### config.mk
export PLATFORM = ihp-sg13g2
export DESIGN_NAME = sobel_edge
export DESIGN_NICKNAME = d
export VERILOG_FILES = /design/src/rtl/sobel_edge.sv
export SDC_FILE = /design/constraint.sdc
export NUM_CORES = 1
export LEC_CHECK = 0
export ABC_CLOCK_PERIOD_IN_PS = 4000
export BUFFER_PORTS_ARGS = -buffer_cell sg13g2_buf_2
export CAP_MARGIN = 40
export CORE_ASPECT_RATIO = 0.6
export CORE_MARGIN = 25
export CORE_UTILIZATION = 45
export CTS_BUF_LIST = sg13g2_buf_2 sg13g2_buf_4 sg13g2_buf_8
export DETAILED_ROUTE_END_ITERATION = 12
export GPL_TIMING_DRIVEN = 0
export MAX_ROUTING_LAYER = Metal4
export SLEW_MARGIN = 20
export SYNTH_ARGS = -nofsm -noshare
export SYNTH_HDL_FRONTEND = slang
export SYNTH_SLANG_ARGS = --single-unit
### constraint.sdc
create_clock -name clock -period 4 [get_ports clock]
set_input_delay 0.4 -clock clock [delete_from_list [all_inputs] [get_ports clock]]
set_output_delay 0.4 -clock clock [all_outputs]
set_load 0.05 [all_outputs]
### src/rtl/sobel_edge.sv
// sobel_edge: Sobel gradient-magnitude edge detector for a cartoon overlay.
// Takes the 3x3 RGB neighbourhood from the 3-line buffer and converts it to
// luminance. It thresholds |Gx|+|Gy| and emits the window's centre pixel,
// blacked out where an edge is found.
// Latency: exactly 3 clken-high cycles from iGrid sample to registered output.
// Ports:
//   clock, reset        - system clock, synchronous active-high reset
//   clken               - pixel enable shared with the line buffer; all state holds while low
//   iFrameStart         - with clken, marks the first pixel of a frame (col 0, row 0)
//   iGrid[269:0]        - 3x3 window, grid[k] = iGrid[30k+29:30k], {R,G,B} x 10 bits
//   iThreshold[12:0]    - unsigned edge threshold, sampled at the output stage
//   oPixel[29:0]        - output pixel {R,G,B}
//   oEdge               - oPixel is an edge (blacked out)
//   oValid              - oPixel comes from a fully populated window
// Build options:
//   VGA_640x480p60      - default frame geometry 640x480 instead of 800x600
//   CARTOON_QUANT_EN    - posterise non-edge output pixels to 4 bits per channel

module sobel_edge #(
`ifdef VGA_640x480p60
  parameter int WIDTH  = 640,
  parameter int HEIGHT = 480
`else
  parameter int WIDTH  = 800,
  parameter int HEIGHT = 600
`endif
) (
  input  logic         clock,
  input  logic         reset,
  input  logic         clken,
  input  logic         iFrameStart,
  input  logic [269:0] iGrid,
  input  logic [12:0]  iThreshold,
  output logic [29:0]  oPixel,
  output logic         oEdge,
  output logic         oValid
);

  localparam int CW = (WIDTH  > 1) ? $clog2(WIDTH)  : 1;
  localparam int RW = (HEIGHT > 1) ? $clog2(HEIGHT) : 1;
  localparam logic [CW-1:0] COL_LAST = CW'(WIDTH - 1);
  localparam logic [RW-1:0] ROW_LAST = RW'(HEIGHT - 1);

  // Luminance approximation (R + 2G + B) / 4; the 12-bit sum cannot overflow.
  function automatic logic [9:0] gray(input logic [29:0] p);
    logic [11:0] s;
    s = {2'b00, p[29:20]} + {1'b0, p[19:10], 1'b0} + {2'b00, p[9:0]};
    return s[11:2];
  endfunction

  // a + 2b + c as a non-negative 13-bit signed value (max 4092).
  function automatic logic signed [12:0] wsum(input logic [9:0] a, input logic [9:0] b,
                                              input logic [9:0] c);
    return $signed({3'b000, a}) + $signed({2'b00, b, 1'b0}) + $signed({3'b000, c});
  endfunction

`ifdef CARTOON_QUANT_EN
  // Keep the top 4 bits of each channel and park the rest at the bin midpoint.
  function automatic logic [29:0] shade(input logic [29:0] p);
    return {p[29:26], 6'b100000, p[19:16], 6'b100000, p[9:6], 6'b100000};
  endfunction
`else
  function automatic logic [29:0] shade(input logic [29:0] p);
    return p;
  endfunction
`endif

  // ---------------------------------------------------------------------------
  // Raster position of the current sample
  // ---------------------------------------------------------------------------
  logic [CW-1:0] col_q, col_d, cur_col;
  logic [RW-1:0] row_q, row_d, cur_row;
  logic          win_vld;

  always_comb begin
    // A frame start relabels this very sample as (0,0), so it also beats any wrap.
    cur_col = iFrameStart ? '0 : col_q;
    cur_row = iFrameStart ? '0 : row_q;
    col_d   = cur_col + CW'(1);
    row_d   = cur_row;
    if (cur_col == COL_LAST) begin
      col_d = '0;
      row_d = (cur_row == ROW_LAST) ? '0 : cur_row + RW'(1);
    end
    win_vld = (cur_row >= RW'(2)) && (cur_col >= CW'(2));
  end

  // ---------------------------------------------------------------------------
  // Stage 1: luminance of the eight neighbours, centre RGB, window valid.
  // The centre's own luminance carries no Sobel weight, so it is not kept.
  // Neighbour slot j holds grid index j for j<4 and grid index j+1 otherwise.
  // ---------------------------------------------------------------------------
  logic [9:0]  g_q [8];
  logic [9:0]  g_d [8];
  logic [29:0] ctr1_q;
  logic        vld1_q;

  always_comb begin
    for (int j = 0; j < 8; j++) begin
      g_d[j] = gray(iGrid[30*((j < 4) ? j : j + 1) +: 30]);
    end
  end

  // ---------------------------------------------------------------------------
  // Stage 2: signed gradients. Right column (0,3,6) minus left column (2,5,8);
  // top rows (6,7,8, newest) minus bottom rows (0,1,2, oldest).
  // ---------------------------------------------------------------------------
  logic signed [12:0] gx_q, gx_d, gy_q, gy_d;
  logic [29:0]        ctr2_q;
  logic               vld2_q;

  // Slots: g0=0 g1=1 g2=2 g3=3 g5=4 g6=5 g7=6 g8=7
  always_comb begin
    gx_d = wsum(g_q[5], g_q[3], g_q[0]) - wsum(g_q[7], g_q[4], g_q[2]);
    gy_d = wsum(g_q[5], g_q[6], g_q[7]) - wsum(g_q[0], g_q[1], g_q[2]);
  end

  // ---------------------------------------------------------------------------
  // Stage 3: magnitude, threshold, output pixel selection
  // ---------------------------------------------------------------------------
  logic [12:0] ax, ay, mag;
  logic        edge_d;
  logic [29:0] pix_d;
  logic [29:0] pix_q;
  logic        edge_q, vld_q;

  always_comb begin
    // |G| <= 4092 so negation never overflows, and the sum stays <= 8184.
    ax     = gx_q[12] ? 13'(-gx_q) : 13'(gx_q);
    ay     = gy_q[12] ? 13'(-gy_q) : 13'(gy_q);
    mag    = ax + ay;
    edge_d = vld2_q && (mag > iThreshold);
    pix_d  = edge_d ? 30'd0 : shade(ctr2_q);
  end

  // ---------------------------------------------------------------------------
  // State
  // ---------------------------------------------------------------------------
  always_ff @(posedge clock) begin
    if (reset) begin
      col_q  <= '0;
      row_q  <= '0;
      for (int j = 0; j < 8; j++) g_q[j] <= '0;
      ctr1_q <= '0;
      vld1_q <= 1'b0;
      gx_q   <= '0;
      gy_q   <= '0;
      ctr2_q <= '0;
      vld2_q <= 1'b0;
      pix_q  <= '0;
      edge_q <= 1'b0;
      vld_q  <= 1'b0;
    end else if (clken) begin
      col_q  <= col_d;
      row_q  <= row_d;
      for (int j = 0; j < 8; j++) g_q[j] <= g_d[j];
      ctr1_q <= iGrid[120 +: 30];
      vld1_q <= win_vld;
      gx_q   <= gx_d;
      gy_q   <= gy_d;
      ctr2_q <= ctr1_q;
      vld2_q <= vld1_q;
      pix_q  <= pix_d;
      edge_q <= edge_d;
      vld_q  <= vld2_q;
    end
  end

  assign oPixel = pix_q;
  assign oEdge  = edge_q;
  assign oValid = vld_q;

endmodule

### After elaboration in Yosys (flattened, before gate mapping)

Memory sizes are Yosys's and may differ from the RTL's.
Cells that the tools add are included.

| operators by class | value |
|---|---|
| reductions and logical operators | 2 |
| magnitude comparators | 3 |
| bitwise gates (word level) | 8 |
| $add $sub $neg | 31 |
| equality and inequality tests | 2 |
| multiplexer cells | 21 |

Operator list:

| kind | count |
|---|---|
| $add 10x11->12 | 12 |
| $mux 10 | 13 |
| $add 12x10->12 | 8 |
| $add 12x10->13 | 4 |
| $mux 30 | 1 |
| $mux 13 | 2 |
| $neg 13->13 | 2 |
| $sub 13x13->13 | 2 |
| $add 10x1->10 const B | 2 |
| $eq 10x10->1 const B | 2 |
| $ge 10x2->1 const B | 2 |
| $add 13x13->13 | 1 |
| $gt 13x13->1 | 1 |
| $or 1x1->1 | 8 |
| $mux 1 | 5 |
| $logic_and 1x1->1 | 2 |

| word-level totals | value |
|---|---|
| bits in writable memories | 80 |
| memories kept | 1 |
| word-level logic and storage cells | 79 |
| register bits after elaboration | 140 |
| output and inout bits | 32 |
| bits of input ports | 287 |

Memory list:

| memory | depth | bits a word | read ports | clocked after Yosys merged registers in | wr ports | line | RTL |
|---|---|---|---|---|---|---|---|
| g_q | 8 | 10 | 8 | 0 | 8 | 93 | `logic [9:0] g_q [8];` |

### Longest topological paths before layout

| depth | value |
|---|---|
| depth after elaboration | 6 |
| depth in mapped cells | 23 |

### Least setup slack after synthesis

No wires, ideal clock.

| timing path | value |
|---|---|
| path type | in2reg |
| start point | input port iGrid[161] |
| end point | memory g_q[4][8], in the netlist g_q[1][8] |
| stages on the path | 18 |
| slack | 1.334 ns |
| arrival time | 2.548 ns |
| library setup time | 0.118 ns |
| path buffers | 3 |
| path through | xnor2_1 -> xor2_1 -> a21oi_1 -> o21ai_1 -> buf_2 -> a221oi_1 -> a22oi_1 -> buf_1 -> a221oi_1 -> nor3_1 -> o21ai_1 -> nand2_2 -> a221oi_1 -> buf_4 -> mux2_1 -> nor4_2 -> mux2_1 -> nand2_1 |

RTL lines:

| element | line | RTL |
|---|---|---|
| from (decl) | 32 | `input logic [269:0] iGrid,` |
| to (decl) | 93 |  |

### Final worst setup path

| timing path | value |
|---|---|
| start point | register gx_q[0] |
| end point | register pix_q[7], in the netlist oPixel[7] |

| on the way | value |
|---|---|
| longest elaborated chain between the ends | 6 |

RTL lines:

| element | line | RTL |
|---|---|---|
| from (decl) | 108 | `logic signed [12:0] gx_q, gx_d, gy_q, gy_d;` |
| from (signal assigned) | 159 | `gx_q <= gx_d;` |
| $neg 13->13 | 129 | `ax = gx_q[12] ? 13'(-gx_q) : 13'(gx_q);` |
| $mux 13 (*) | 129 |  |
| $add 13x13->13 (*) | 131 | `mag = ax + ay;` |
| $gt 13x13->1 (*) | 132 | `edge_d = vld2_q && (mag > iThreshold);` |
| $logic_and 1x1->1 (*) | 132 |  |
| $mux 30 (*) | 133 | `pix_d = edge_d ? 30'd0 : shade(ctr2_q);` |
| to (signal assigned) | 163 | `pix_q <= pix_d;` |
| to (decl) | 124 | `logic [29:0] pix_q;` |

Mark *: on every way between the ends. The rest lies on a longest branch, timed or not.
A chain may end at the register's enable or synchronous reset.

==> run metrics <==
CP startpoint gx_q[0]; clk slew on worst S/H paths 0.04 ns; DP Area roughly 46,000 um^2; CP required between 4 and 5 ns; highest ir drop seen on vdd a little over 8000 uV; WL Metal4 2050 um; max-fanout violation count 0; well tap count 0; Hold WS ~0.28 ns; Post-Synthesis Cell Area 41,700 um^2; CP Capture Type flip-flop; Tmin final 3.43 ns; DP Cell Count between 4,000 and 5,000; gr ovfl total 0; main combinational cell family by area after synthesis simple AND/OR/NAND/NOR gates; cells after synthesis ~3,500; leak pwr 2880 nW; total power approximately 11 mW; Post-CTS Resized 0; Max Cap Viol 0; DR WL Metal3 approximately 57,000 um; maximum clock path buffer count 3; number of synthesis warnings 1; Cell Pwr Density 224 nW/um^2; share of cells above drive strength 1 8.66%; initial antenna violation count 0; Worst-Margin Slew 0.424 ns; Internal approximately 6.4 mW; largest net degree at the start of global routing 9; routability cong. 0.658; reg2reg start gx_q[0]; vias per std cell about 5.8; Critical Path Start Type flip-flop; Detailed Route WL 107,000 um; Synth Area per Inst around 12 um^2; final hold violations 0; # IOs about 320; Net Switching a little over 4 mW; GRT Resource Usage Total between 10% and 20%; Final ANT Viol Nets 0; Final setup viols 0; critical-path cell list buf_16 > buf_1 > o21ai_1 > xor2_1 > nand3_1 > nand4_1 > buf_8 > nand4_1 > and2_1 > buf_4 > a221oi_1 > buf_2 > or2_2 > buf_8 > a21oi_2 > xnor2_1 > a221oi_1 > o21ai_1 > a221oi_1 > nor3_2 > buf_8 > buf_16 > buf_1 > o21ai_1; critical path arrival 3.57 ns; fin area 47,000 um^2; Hold Crit Class flip-flop to flip-flop; Rows ~60; mux share of post-synthesis cell area 0.653%; pre-CTS WS 0.604 ns; status finished clean; Post-CTS Setup Bufs 0; Max Slew Vio Count 0; XOR/XNOR share of the synthesized area between 15 and 20%; core area 90,400 um^2; RSZ-0062 raised after global routing no; post-DP HPWL 91,900 um; DIE HEIGHT 286 um; routed via count between 20,000 and 25,000; CTS H-tree depth 2; Sw Ratio about two fifths; Clk network pwr share 11.4%; post-synthesis compound-gate area fraction 21.4%; clock root buffer buf_8; vias in the first global route approximately 24,000; Synth top area share 25.7%; final worst slack between 0.5 and 0.6 ns; CTS tree done; Initial Util around 46%; die width approximately 440 um; Num CTS Buffers 33; post-route setup TNS 0 ns; slew margin rel. between 80% and 90%; die area 127,000 um^2; number of port buffers around 230; non-filler instance count after layout slightly above 4,000; Clock Latency Late Sink around 0.30 ns; Iteration-0 DRC Markers around 1,100; first-pass GRT wire length 161,000 um; final core occ roughly half; DRT Metal2 WL a little under 50,000 um; Synth area leaders dfrbpq_1 26%, xnor2_1 12%, o21ai_1 7.8%; HP Start oPixel[2]; cts hold-fix bufs 0; post-synth cell types 37; Critical-path top delay cell a221oi_1; P&R area growth vs syn 12.7%; sequential-to-total area share from yosys stat between 20% and 30%; register share of total power a little under a third; ant diodes 0; slowest stage delay, CP between 0.2 and 0.25 ns; post-synth top area cell dfrbpq_1; Remaining DRCs 0; Worst Path Max Fanout 8; # clock sinks between 200 and 250; area share of and/or/nand/nor cells after synthesis 26.9%; Comb pwr share 56.9%; Final Cycle Share a little under nine tenths; router iterations before antenna repair 7; critical path type flip-flop to flip-flop; final net count roughly 4,400; Final Skew 0.0241 ns; Synth Register Bits approximately 220; Max Fclk 291 MHz; Avg WL per Cell 26.3 um
-- Yosys cell counts --
cell and n:
nand3_1 80, nor4_2 3, nand4_1 25, and3_1 25
buf_8 8, and3_2 1, mux2_1 15, or2_1 60
or4_1 7, a22oi_1 82, nor3_2 4, buf_1 331
nor2_1 404, nor4_1 29, nor3_1 83, nand2_1 429
a21o_1 64, a21oi_1 311, and4_1 3, a21oi_2 6
dfrbpq_1 219, and2_1 78, nand2b_1 50, buf_4 14
nand3b_1 15, or3_1 14, nand2_2 1, xor2_1 80
buf_2 42, nor2b_1 42, xnor2_1 357, o21ai_1 358
tiehi 1, buf_16 5, a221oi_1 73, inv_1 148
or2_2 1
-- sequential cells by signal, summed over array words and instances (netlist names) --
name and flops:
g_q 80, ctr1_q 30, ctr2_q 30, oPixel 30, gx_q 13, gy_q 12, col_q 10, row_q 10
oEdge 1, oValid 1, vld1_q 1, vld2_q 1
-- layout by cell type, fill, tap and decap left out, types with 149 or more instances in the layout --
cell type,n
buf_1,441
nand2_1,429
nor2_1,404
o21ai_1,358
xnor2_1,357
a21oi_1,311
buf_2,275
dfrbpq_1,219
tiehi,219
inv_1,149
-- cells by family after synthesis --
family | count (synthesis)
AND/OR/NAND/NOR | 1354
AO/OA/AOI/OAI | 894
buffers and inverters | 548
XOR/XNOR | 437
flip-flops | 219
multiplexers | 15
other | 1
-- final cells by class --
type / count / area [um^2]
fillers: 5606 / 43500
multi-input cells: 2700 / 26700
flip-flops and latches: 219 / 10700
plain buffers: 400 / 3400
repair buffers: 343 / 2910
tie cells: 219 / 1590
inverters: 148 / 806
clock buffers: 33 / 778
clock inverters: 2 / 16.3
-- worst max-delay path, delay by kind of cell, from the launching register on --
family	cells	cell delay [ns]
buffers and inverters	9	0.95
flip-flops	1	0.22
AO/OA/AOI/OAI	7	1.07
XOR/XNOR	2	0.32
AND/OR/NAND/NOR	6	0.72
-- worst paths after layout --
path | endpoint | depth (start not counted) | slack [ns]
max | oPixel[7] | 24 | 0.57
max reg2reg | oPixel[7] | 24 | 0.57
min reg2reg | oPixel[2] | 2 | 0.28
min | oPixel[2] | 2 | 0.28
-- layer usage --
| layer | up-vias | share of wire [%] | track usage, % |
|---|---|---|---|
| Metal5 | - | 0 | - |
| Metal4 | 0 | 1.9 | 0.114 |
| Metal3 | 372 | 53 | 21.1 |
| Metal2 | 10613 | 45 | 21.8 |
| Metal1 | 12614 | - | - |
-- power groups by stage --
stage | sequential (mW) | combinational [mW] | clock [mW]
2_1_floorplan | 3.34 | 4.59 | 0
3_3_place_gp | 3.35 | 5.74 | 0
3_5_place_dp | 3.36 | 5.87 | 0
4_1_cts | 3.32 | 5.89 | 1.21
5_1_grt | 3.34 | 6.60 | 1.29
6_report | 3.32 | 5.99 | 1.20
No activity file was read; power rests on OpenSTA's default activity.
